$ cat src/rtl/adc0804_responder.sv
// Stand-in for an 8-bit parallel ADC on the Start/D handshake: qualifies the
// Start pulse width, samples ain or an internal ramp, and presents D after CONV_CYCLES.
module adc0804_responder #(
  parameter int CONV_CYCLES = 64,
  parameter int MIN_START   = 4,
  parameter int RAMP_STEP   = 1
) (
  input  logic       clk,
  input  logic       rst,
  input  logic       Start,
  input  logic [7:0] ain,
  input  logic       mode,
  output logic [7:0] D,
  output logic       INTR_n,
  output logic       busy,
  output logic       start_err
);

  localparam int CW = $clog2(CONV_CYCLES);
  localparam int WW = $clog2(MIN_START + 1);

  typedef enum logic [1:0] {IDLE, ARM, CONV, DONE} state_t;

  state_t          state_q;
  logic            start_q;
  logic [WW-1:0]   wcnt_q, wcnt_d;
  logic [CW-1:0]   cnt_q;
  logic [7:0]      ramp_q;
  logic [7:0]      d_q;
  logic            intr_n_q, busy_q, start_err_q;
  logic [7:0]      sample_q;
  logic            smode_q;
  logic            rise, fall, accept;

  assign rise   = Start & ~start_q;
  assign fall   = ~Start & start_q;
  assign accept = (state_q == ARM) && fall && (wcnt_q >= WW'(MIN_START));

  // The rise cycle is itself the first high cycle, so a k-cycle pulse counts k.
  always_comb begin
    wcnt_d = wcnt_q;
    if (rise)
      wcnt_d = WW'(1);
    else if (Start && (wcnt_q < WW'(MIN_START)))
      wcnt_d = wcnt_q + WW'(1);
  end

  // Captured sample and its source; no reset needed, only read after a capture.
  always_ff @(posedge clk) begin
    if (accept) begin
      sample_q <= mode ? ramp_q : ain;
      smode_q  <= mode;
    end
  end

  always_ff @(posedge clk) begin
    if (rst) begin
      state_q     <= IDLE;
      start_q     <= 1'b0;
      wcnt_q      <= '0;
      cnt_q       <= '0;
      ramp_q      <= 8'd0;
      d_q         <= 8'd0;
      intr_n_q    <= 1'b1;
      busy_q      <= 1'b0;
      start_err_q <= 1'b0;
    end else begin
      start_q     <= Start;
      wcnt_q      <= wcnt_d;
      start_err_q <= 1'b0;
      case (state_q)
        IDLE, DONE: begin
          if (rise) begin
            state_q  <= ARM;
            intr_n_q <= 1'b1;
          end
        end
        ARM: begin
          if (fall) begin
            if (accept) begin
              state_q <= CONV;
              cnt_q   <= CW'(CONV_CYCLES - 1);
              busy_q  <= 1'b1;
            end else begin
              state_q     <= IDLE;
              start_err_q <= 1'b1;
            end
          end
        end
        CONV: begin
          // A new request wins over a completion landing on the same edge.
          if (rise) begin
            state_q <= ARM;
            busy_q  <= 1'b0;
          end else if (cnt_q == '0) begin
            state_q  <= DONE;
            d_q      <= sample_q;
            intr_n_q <= 1'b0;
            busy_q   <= 1'b0;
            if (smode_q)
              ramp_q <= ramp_q + 8'(RAMP_STEP);
          end else begin
            cnt_q <= cnt_q - CW'(1);
          end
        end
        default: state_q <= IDLE;
      endcase
    end
  end

  assign D         = d_q;
  assign INTR_n    = intr_n_q;
  assign busy      = busy_q;
  assign start_err = start_err_q;

endmodule

$ cat config.mk
export PLATFORM = ihp-sg13g2
export DESIGN_NAME = adc0804_responder
export DESIGN_NICKNAME = d
export VERILOG_FILES = /design/src/rtl/adc0804_responder.sv
export SDC_FILE = /design/constraint.sdc
export NUM_CORES = 1
export LEC_CHECK = 0
export BUFFER_PORTS_ARGS = -buffer_cell sg13g2_buf_4
export CAP_MARGIN = 20
export CORE_MARGIN = 20
export CORE_UTILIZATION = 39
export DETAILED_ROUTE_END_ITERATION = 10
export GPL_TIMING_DRIVEN = 0
export SLEW_MARGIN = 40
export SYNTH_ARGS = -nofsm -noshare
export SYNTH_HDL_FRONTEND = slang
export SYNTH_SLANG_ARGS = --single-unit
$ cat constraint.sdc
create_clock -name clk -period 1.97 [get_ports clk]
set_input_delay 0.0985 -clock clk [delete_from_list [all_inputs] [get_ports clk]]
set_output_delay 0.0985 -clock clk [all_outputs]
set_load 0.05 [all_outputs]
==> metrics.md, run 1 <==
| Metric | Value |
|---|---|
| Largest net degree at the start of global routing | `9` |
| Post-Route WL | `6212 µm` |
| Clk sinks | `40` |
| Fin. max-slew vios | `0` |
| Max-fanout violation count | `0` |
| Post-route design area | `4327 µm²` |
| Max-Slew Margin vs Limit | `86.93%` |
| Sw Share | `14.13%` |
| Final Hold Fails | `0` |
| Total congestion overflow | `0` |
| Max Fclk | `631.3 MHz` |
| Sequential power share | `73.4%` |
| Post-place setup slack | `0.3810 ns` |
| Fraction of layout cells with a size suffix above 1 | `11.11%` |
| Syn Std Cell Area | `3565 µm²` |
| Measured slew at the worst slew-check pin | `0.3278 ns` |
| Die Span Y | `135.6 µm` |
| Synthesized area per cell | `16.90 µm²` |
| Vias in the first global route | `1609` |
| Top_reg_cell synth | `dfrbpq_1` |
| Final Skew | `0.004444 ns` |
| DR DRC count | `0` |
| PortBufs | `19` |
| Num ports | `23` |
| DR vias | `1592` |
| Mux cell area share after synthesis | `4.071%` |
| Worst path slowest cell | `nand4_1` |
| CP top delay family | `simple AND/OR/NAND/NOR gates` |
| # diodes | `0` |
| Leak | `283.6 nW` |
| XOR/XNOR share of the synthesized area | `0.4071%` |
| Placed Area | `4197 µm²` |
| Max Cap Violations | `0` |
| Footprint of the multi-input gates | `1470 µm²` |
| Final setup viols | `0` |
| Post-Syn Instances | `211` |
| Arr. time, crit path | `1.69 ns` |
| Post-synthesis compound-gate area fraction | `13.54%` |
| CORE AREA | `8622 µm²` |
| Post-synthesis simple-gate area fraction | `23.21%` |
| Slowest cell delay on critical path | `0.37 ns` |
| Antenna Nets Post-Route | `0` |
| RSZ-0062 raised after global routing | `no` |
| Starting Density | `41.35%` |
| Tap cells | `0` |
| Crit Path Max Fanout | `8` |
| CTS H-tree lvls | `3` |
| Status | `complete, no violations` |
| Sequential cell area | `1960 µm²` |
| P_sw | `0.0002124 W` |
| Initial antenna violation count | `0` |
| PostCTS Resize Cnt | `0` |
| Yosys cell types | `27` |
| Die area | `18390 µm²` |
| Setup TNS | `0 ns` |
| Crit. End Element | `flip-flop` |
| CTS tree | `built` |
| CP Buf/Inv Count | `2` |
| DP HPWL | `4726 µm` |
| Hold-fix buffers, CTS | `0` |
| Worst-path clk slew | `0.04 ns` |
| First-pass GRT wire length | `9950 µm` |
| Mean routed wirelength per cell | `21.57 µm` |
| Critical path class | `reg -> reg` |
| CP Cell Sequence | `nor4_2 > nand4_1 > buf_4 > buf_1 > o21ai_1 > a21oi_1` |
| Final Util | `50.19%` |
| Total track usage | `5.047%` |
| Yosys Warn Count | `1` |
| CP required | `2.08 ns` |
| CTS Root Buffer Type | `buf_4` |
| Die X-Extent | `135.6 µm` |
| Setup ws final | `0.3859 ns` |
| Layout fillers | `515` |
| Area Growth Syn to Fin | `21.37%` |
| Vias/cell | `5.528` |
| CTS max path bufs | `2` |
| Hold Crit Class | `in -> reg` |
| Final worst path period share | `80.41%` |
| CP startpoint kind | `flip-flop` |
| Pwr per Cell Area | `347.4 nW/µm²` |
| Drt pass-1 iters | `4` |
| Clk Latency, worst-skew pair | `0.23 ns` |
| Post-synthesis sequential area ratio | `54.96%` |
| Comb pwr share | `3.8%` |
| DRT iter0 DRCs | `61` |
| Min Tclk post-route | `1.584 ns` |
| Post-CTS Setup Inserts | `0` |
| Power Internal | `0.001290 W` |
| Gpl congestion | `0.4856` |
| Cts bufs inserted | `9` |
| Peak VDD IR | `0.002288 V` |
| Final Power | `0.001503 W` |
| Clock share of power | `22.8%` |
| Yosys reg bits | `40` |
| Rows | `24` |
| Main combinational cell family by area after synthesis | `simple AND/OR/NAND/NOR gates` |
| Final #Nets | `302` |
[sequential cells by signal, indices dropped and copies added (netlist names)]
register and count:
busy 1, ramp_q 8, start_q 1, D 8
cnt_q 6, start_err 1, sample_q 8, INTR_n 1
wcnt_q 3, smode_q 1, state_q 2
[final timing paths]
check                                    to  slack, ns   startpoint  cells past startpoint
worst max-delay path              ramp_q[2]       0.39     cnt_q[0]                      6
worst min-delay path              wcnt_q[2]       0.04        Start                      2
worst max register to register    ramp_q[2]       0.39     cnt_q[0]                      6
worst min register to register  sample_q[4]       0.29  sample_q[4]                      2
[cell type report]
cell class	count	share of cell area, %
Inverter	6	0.7547
Buffer	12	2.222
Timing Repair Buffer	29	8.050
Multi-Input combinational cell	152	33.96
Sequential cell	40	45.28
Clock buffer	9	3.019
Tie cell	40	6.709
[per-stage QoR]
step                hold WS (ns)  instances
finish                   0.04101        288
global route             0.03440        288
CTS                      0.03220        288
detailed placement        0.2770        279
global placement          0.2714        269
floorplan                 0.2626        250
[per-layer routing]
layer	wire, µm	track usage, %
Metal2	3469	13.28
Metal3	2672	7.606
Metal4	70	0
Metal5	0	0
[cell families (layout without fill, tap and decap cells)]
family | after synthesis | in the layout
xor+xnor | 1 | 1
flops | 40 | 40
other cells | 1 | 40
simple gates | 93 | 93
mux | 8 | 8
compound gates | 50 | 50
buf+inv | 18 | 56
[cells in the final DEF (no fill, tap or decap), drive strengths merged, types with 5 or more instances in the layout]
| cell | count |
|---|---|
| nor3 | 7 |
| inv | 6 |
| nand2 | 32 |
| o21ai | 15 |
| nand2b | 5 |
| a221oi | 5 |
| nand3 | 6 |
| buf | 50 |
| mux2 | 8 |
| dfrbpq | 40 |
| nor2 | 10 |
| a21oi | 29 |
| tiehi | 40 |
| nor2b | 19 |
[power by group through the flow]
stage | Sequential, W | Combinational (W) | Clock (W)
2_1_floorplan | 0.00112 | 0.0000360 | 0
3_3_place_gp | 0.00112 | 0.0000525 | 0
3_5_place_dp | 0.00112 | 0.0000559 | 0
4_1_cts | 0.00110 | 0.0000562 | 0.000358
5_1_grt | 0.00110 | 0.0000643 | 0.000387
6_report | 0.00110 | 0.0000564 | 0.000343
[Yosys cell counts, drive strengths merged, types with 2 or more instances]
cell | n | share of area (%)
dfrbpq | 40 | 55
nand2 | 32 | 6.6
a21oi | 29 | 7.4
nor2b | 19 | 4.8
o21ai | 15 | 3.8
buf | 12 | 2.7
nor2 | 10 | 2.0
mux2 | 8 | 4.1
nor3 | 7 | 1.8
inv | 6 | 0.92
nand3 | 6 | 1.5
a221oi | 5 | 2.0
nand2b | 5 | 1.3
nor4 | 4 | 1.5
nand3b | 3 | 1.1
and3 | 2 | 0.71
or3 | 2 | 0.71
No activity file was read; power rests on OpenSTA's default activity.
==> run 2: changes to the inputs <==
--- a/config.mk
+++ b/config.mk
@@ -5,6 +5,7 @@
 export SDC_FILE = /design/constraint.sdc
 export NUM_CORES = 1
 export LEC_CHECK = 0
+export ABC_AREA = 1
 export BUFFER_PORTS_ARGS = -buffer_cell sg13g2_buf_4
 export CAP_MARGIN = 20
 export CORE_MARGIN = 20
==> constraint.sdc (replaced) <==
create_clock -name clk -period 1.4 [get_ports clk]
set_input_delay 0.07 -clock clk [delete_from_list [all_inputs] [get_ports clk]]
set_output_delay 0.07 -clock clk [all_outputs]
set_load 0.05 [all_outputs]
==> metrics.md, run 2 <==
| Metric | Value |
|---|---|
| Metal3 Wirelength | `2860 µm (was 2672 µm)` |
| First-pass GRT wire length | `9511 µm (was 9950 µm)` |
| Metal2 WL | `3128 µm (was 3469 µm)` |
| Pwr per Cell Area | `550.9 nW/µm² (was 347.4 nW/µm²)` |
| Post-synthesis simple-gate area fraction | `22.27% (was 23.21%)` |
| Worst-path clk slew | `0.04 ns (about the same)` |
| FF-to-FF setup slack | `0.11 ns (was 0.39 ns)` |
| XOR/XNOR share of the synthesized area | `1.627% (was 0.4071%)` |
| DR vias | `1603 (was 1592)` |
| Fraction of layout cells with a size suffix above 1 | `14.69% (was 11.11%)` |
| Drt pass-1 iters | `4 (unchanged)` |
| Fin cells | `320 (was 288)` |
| Final setup viols | `0 (unchanged)` |
| Measured slew at the worst slew-check pin | `0.1871 ns (was 0.3278 ns)` |
| # diodes | `0 (unchanged)` |
| Commonest non-fill, non-tap cells in the layout | `40 x dfrbpq_1, 40 x tiehi, 37 x nand2_1 (was 40 x dfrbpq_1, 40 x tiehi, 31 x nand2_1)` |
| Synth top area share | `54.91% (was 54.96%)` |
| Antenna Nets Post-Route | `0 (unchanged)` |
| DP HPWL | `4706 µm (was 4726 µm)` |
| Hold Crit Class | `in -> reg (unchanged)` |
| Vias/cell | `5.009 (was 5.528)` |
| Gpl congestion | `0.4796 (was 0.4856)` |
| Crit Path Max Fanout | `6 (was 8)` |
| Yosys reg bits | `40 (unchanged)` |
| Leak | `275.9 nW (was 283.6 nW)` |
| CTS H-tree lvls | `3 (unchanged)` |
| CTS Root Buffer Type | `buf_4 (unchanged)` |
| Max-fanout violation count | `0 (unchanged)` |
| Cell taking the most area after synthesis | `dfrbpq_1 (unchanged)` |
| Final worst path period share | `92.36% (was 80.41%)` |
| Total congestion overflow | `0 (unchanged)` |
| RSZ-0062 raised after global routing | `no (unchanged)` |
| Status | `complete, no violations (unchanged)` |
| Max Fclk | `773.4 MHz (was 631.3 MHz)` |
| Post-Syn Instances | `235 (was 211)` |
| Setup TNS | `0 ns (unchanged)` |
| Rows | `24 (unchanged)` |
| Tap cells | `0 (unchanged)` |
| Vias in the first global route | `1647 (was 1609)` |
| Post-synthesis sequential area ratio | `54.91% (was 54.96%)` |
| Arr. time, crit path | `1.39 ns (was 1.69 ns)` |
| Main combinational cell family by area after synthesis | `simple AND/OR/NAND/NOR gates (unchanged)` |
| Min Tclk post-route | `1.293 ns (was 1.584 ns)` |
| Syn Std Cell Area | `3569 µm² (was 3565 µm²)` |
| Metal4 wire len | `28 µm (was 70 µm)` |
| Die area | `18400 µm² (was 18390 µm²)` |
| Post-place setup slack | `-0.03988 ns (was 0.3810 ns)` |
| Top post-synthesis cells by area | `dfrbpq_1 55%, a21oi_1 9.2%, nand2_1 7.5% (was dfrbpq_1 55%, a21oi_1 7.4%, nand2_1 6.3%)` |
| Final Util | `51.35% (was 50.19%)` |
| Post-synthesis compound-gate area fraction | `14.49% (was 13.54%)` |
| Synthesized area per cell | `15.19 µm² (was 16.90 µm²)` |
| Crit. End Element | `flip-flop (unchanged)` |
| Top_reg_cell synth | `dfrbpq_1 (unchanged)` |
| Clk sinks | `40 (unchanged)` |
| CP startpoint kind | `flip-flop (unchanged)` |
| PortBufs | `21 (was 19)` |
| Commonest cells in the netlist | `40 x dfrbpq_1, 37 x nand2_1, 36 x a21oi_1 (was 40 x dfrbpq_1, 31 x nand2_1, 29 x a21oi_1)` |
| DRT iter0 DRCs | `78 (was 61)` |
| Starting Density | `41.39% (was 41.35%)` |
| Initial antenna violation count | `0 (unchanged)` |
| Num ports | `23 (unchanged)` |
| Yosys Warn Count | `1 (unchanged)` |
| CTS max path bufs | `2 (unchanged)` |
| Total track usage | `4.782% (was 5.047%)` |
| Mean routed wirelength per cell | `18.80 µm (was 21.57 µm)` |
| Critical path class | `reg -> reg (unchanged)` |
| CP required | `1.50 ns (was 2.08 ns)` |
| CORE AREA | `8622 µm² (unchanged)` |
| Fin. max-slew vios | `0 (unchanged)` |
| Final Hold Fails | `0 (unchanged)` |
| Max Cap Violations | `0 (unchanged)` |
| Peak VDD IR | `0.007045 V (was 0.002288 V)` |
| Area Growth Syn to Fin | `24.05% (was 21.37%)` |
| Die Span Y | `135.7 µm (was 135.6 µm)` |
| Max-Slew Margin vs Limit | `92.54% (was 86.93%)` |
| Final Skew | `0.005728 ns (was 0.004444 ns)` |
| Final #Nets | `334 (was 302)` |
| Clk Latency, worst-skew pair | `0.23 ns (about the same)` |
| DR DRC count | `0 (unchanged)` |
| Cts bufs inserted | `9 (unchanged)` |
| Post-Route WL | `6016 µm (was 6212 µm)` |
| CTS tree | `built (unchanged)` |
| Layout fillers | `528 (was 515)` |
| Die X-Extent | `135.7 µm (was 135.6 µm)` |
| Cell count after placement | `303 (was 279)` |
| Yosys cell types | `20 (was 27)` |
| Mux cell area share after synthesis | `0% (was 4.071%)` |
| Most frequent cell after synthesis | `dfrbpq_1 (unchanged)` |
| Largest net degree at the start of global routing | `9 (unchanged)` |
| Final Power | `0.002439 W (was 0.001503 W)` |
| Setup ws final | `0.1070 ns (was 0.3859 ns)` |
==> run 2: timing repair <==
item / in CTS / in global routing
endpoints found under the hold margin: 3 / 0
setup endpoints to repair: 3 / 10
pin swaps: 1 / 1
gates resized for setup: 0 / 2
hold buffers: 1 / 0
setup buffers: 3 / 4
==> run 2: final timing paths <==
| kind | end | cells past startpoint | start |
|---|---|---|---|
| worst max register to register | cnt_q[5] | 8 | cnt_q[0] |
| worst max-delay path | cnt_q[5] | 8 | cnt_q[0] |
| worst min register to register | start_err | 1 | wcnt_q[2] |
| worst min-delay path | start_q | 3 | Start |
==> run 2: logic make-up after synthesis <==
logic type	count (synthesis)
buffers and inverters	37
DFF	40
xor gates and xnor gates	4
and+or+nand+nor	96
other	1
AOI/OAI and AO/OA	57
==> run 2: area by class of cell <==
type / instances / area [µm²] / share of cell area, %
flip-flops and latches: 40 / 1960 / 44.26
tie cells: 40 / 290.3 / 6.557
inverters: 31 / 172.4 / 3.893
clock buffers: 9 / 130.6 / 2.951
plain buffers: 6 / 59.88 / 1.352
repair buffers: 37 / 444.5 / 10.04
multi-input cells: 157 / 1370 / 30.94
==> run 2: critical path: stages (launching register included) <==
cell	delay [ns]
dfrbpq_1	0.23
nor3_2	0.15
nand4_1	0.16
buf_4	0.12
nand2_1	0.03
nand2_1	0.15
nand2_1	0.17
nand2_1	0.08
a21oi_1	0.07
==> run 2: stage by stage <==
stage,hold slack (ns),instance area [µm²]
after floorplan,0.1263,3852
after global placement,0.2355,4157
after detailed placement,0.2332,4215
after CTS,0.04271,4385
after global routing,0.03944,4427
final,0.04833,4427
==> run 2: power by group <==
part / switching (W) / internal, W
Clock: 0.000251 / 0.000235
Combinational: 0.000197 / 0.000117
Sequential: 0.0000238 / 0.00161
==> run 2: per-layer routing <==
metal	part of all wire, %	GRT usage [%]
Metal2	52	11.14
Metal3	48	8.296
Metal5	0	0
Metal4	0.47	0
==> run 3: changes to the inputs <==
--- a/config.mk
+++ b/config.mk
@@ -11,7 +11,6 @@
 export CORE_MARGIN = 20
 export CORE_UTILIZATION = 39
 export DETAILED_ROUTE_END_ITERATION = 10
-export GPL_TIMING_DRIVEN = 0
 export SLEW_MARGIN = 40
 export SYNTH_ARGS = -nofsm -noshare
 export SYNTH_HDL_FRONTEND = slang
==> metrics.md, run 3 (synthesized netlist as in run 2, its figures left out) <==
| Metric | Value |
|---|---|
| Max Cap Violations | `0 (unchanged)` |
| Largest net degree at the start of global routing | `9 (unchanged)` |
| Post-Route WL | `5521 µm (was 6016 µm)` |
| Peak VDD IR | `0.006603 V (was 0.007045 V)` |
| CTS tree | `built (unchanged)` |
| Metal3 Wirelength | `2684 µm (was 2860 µm)` |
| DRT iter0 DRCs | `76 (was 78)` |
| Cts bufs inserted | `9 (unchanged)` |
| Footprint of the multi-input gates | `1370 µm² (unchanged)` |
| Crit Path Max Fanout | `8 (was 6)` |
| Critical Path Source | `cnt_q[0] (unchanged)` |
| Die X-Extent | `135.7 µm (unchanged)` |
| Max-Slew Margin vs Limit | `92.54% (about the same)` |
| Final Skew | `0.006979 ns (was 0.005728 ns)` |
| Die Span Y | `135.7 µm (unchanged)` |
| Num ports | `23 (unchanged)` |
| PortBufs | `22 (was 21)` |
| Vias/cell | `5.054 (was 5.009)` |
| Total congestion overflow | `0 (unchanged)` |
| CP required | `1.50 ns (about the same)` |
| Reg2reg start | `cnt_q[0] (unchanged)` |
| Crit. End Element | `flip-flop (unchanged)` |
| Hold Crit Class | `in -> reg (unchanged)` |
| First-pass GRT wire length | `9028 µm (was 9511 µm)` |
| Antenna Nets Post-Route | `0 (unchanged)` |
| Gpl congestion | `0.4760 (was 0.4796)` |
| Starting Density | `41.39% (unchanged)` |
| Total track usage | `4.461% (was 4.782%)` |
| CTS max path bufs | `2 (unchanged)` |
| CP startpoint kind | `flip-flop (unchanged)` |
| Final setup viols | `0 (unchanged)` |
| CTS Root Buffer Type | `buf_4 (unchanged)` |
| Critical path endpoint | `D[4] (was cnt_q[5])` |
| Tap cells | `0 (unchanged)` |
| Status | `complete, no violations (unchanged)` |
| Mean routed wirelength per cell | `17.42 µm (was 18.80 µm)` |
| Min Tclk post-route | `1.215 ns (was 1.293 ns)` |
| Drt pass-1 iters | `3 (was 4)` |
| Final worst path period share | `86.75% (was 92.36%)` |
| CTS H-tree lvls | `3 (unchanged)` |
| Commonest non-fill, non-tap cells in the layout | `40 x dfrbpq_1, 40 x tiehi, 37 x nand2_1 (unchanged)` |
| Area Growth Syn to Fin | `22.78% (was 24.05%)` |
| Initial antenna violation count | `0 (unchanged)` |
| Worst flop-to-flop path endpoint | `D[4] (was cnt_q[5])` |
| FF-to-FF setup slack | `0.19 ns (was 0.11 ns)` |
| Reg2reg path depth | `6 (was 8)` |
| Vias in the first global route | `1642 (was 1647)` |
| Max Fclk | `823.4 MHz (was 773.4 MHz)` |
| Worst-path clk slew | `0.04 ns (about the same)` |
| DP HPWL | `4311 µm (was 4706 µm)` |
| Setup TNS | `0 ns (unchanged)` |
| Sequential cell area | `1960 µm² (unchanged)` |
| PostCTS Resize Cnt | `0 (unchanged)` |
| Critical path class | `reg -> reg (unchanged)` |
| CORE AREA | `8622 µm² (unchanged)` |
| Placed Area | `4235 µm² (was 4215 µm²)` |
| Post-route design area | `4382 µm² (was 4427 µm²)` |
| Setup ws final | `0.1855 ns (was 0.1070 ns)` |
| Rows | `24 (unchanged)` |
| Metal2 WL | `2809 µm (was 3128 µm)` |
| Fin. max-slew vios | `0 (unchanged)` |
| Leak | `280.4 nW (was 275.9 nW)` |
| DR vias | `1602 (was 1603)` |
| Fraction of layout cells with a size suffix above 1 | `13.25% (was 14.69%)` |
| Measured slew at the worst slew-check pin | `0.1872 ns (was 0.1871 ns)` |
| Final Hold Fails | `0 (unchanged)` |
| Post-place setup slack | `0.2031 ns (was -0.03988 ns)` |
| Pwr per Cell Area | `551.8 nW/µm² (was 550.9 nW/µm²)` |
| Clk sinks | `40 (unchanged)` |
| Metal4 wire len | `26 µm (was 28 µm)` |
| # diodes | `0 (unchanged)` |
| Final #Nets | `331 (was 334)` |
| Clk Latency, worst-skew pair | `0.23 ns (about the same)` |
| DR DRC count | `0 (unchanged)` |
| Arr. time, crit path | `1.32 ns (was 1.39 ns)` |
| Max-fanout violation count | `0 (unchanged)` |
| RSZ-0062 raised after global routing | `no (unchanged)` |
| Final Power | `0.002418 W (was 0.002439 W)` |
| Die area | `18400 µm² (unchanged)` |
| Layout fillers | `523 (was 528)` |
run 3: final cells by class:
type	count	share of cell area, %
clock buffers	9	2.981
inverters	31	3.934
multi-input cells	157	31.26
flip-flops and latches	40	44.72
tie cells	40	6.625
repair buffers	40	10.48
run 3: routing by layer:
metal / vias to the layer above / global-route usage [%] / share of wire, %
Metal2: 678 / 10.65 / 51
Metal5: - / 0 / 0
Metal3: 6 / 7.547 / 49
Metal4: 0 / 0 / 0.47
Metal1: 918 / - / -
run 3: worst min-delay path by stage:
| stage | startpoint | to | slack, ns | cells after the start |
|---|---|---|---|---|
| CTS | Start | start_q | 0.05 | 3 |
| global placement | rst | start_q | 0.22 | 2 |
| finish | Start | start_q | 0.06 | 3 |
| global route | Start | start_q | 0.04 | 3 |
| detailed placement | rst | start_q | 0.22 | 2 |
| floorplan | rst | ramp_q[1] | 0.13 | 1 |
run 3: report_power, final:
part	switching, W	internal, W	total, W
clock network	0.000245	0.000235	0.000481
logic	0.000192	0.000106	0.000298
registers	0.0000246	0.00161	0.00164
total	0.000462	0.00196	0.00242
run 3: per-stage QoR:
stage	util [%]	hold slack, ns	instances
4_1_cts	50.82	0.04669	317
3_3_place_gp	49.12	0.2207	307
3_5_place_dp	49.12	0.2172	307
5_1_grt	50.82	0.03828	317
2_1_floorplan	-	0.1263	274
6_report	50.82	0.05700	317
run 3: timing repair:
action | 4_1_cts | 5_1_grt
hold endpoints to repair | 2 | 0
setup buffers | 0 | 0
hold buffers | 1 | 0
run 3: critical path, stage by stage, from the launching register on:
cell      delay, ns
dfrbpq_1       0.22
nor3_2         0.14
nand4_1        0.17
nor2_2         0.19
buf_1          0.20
o21ai_1        0.10
a21oi_1        0.07
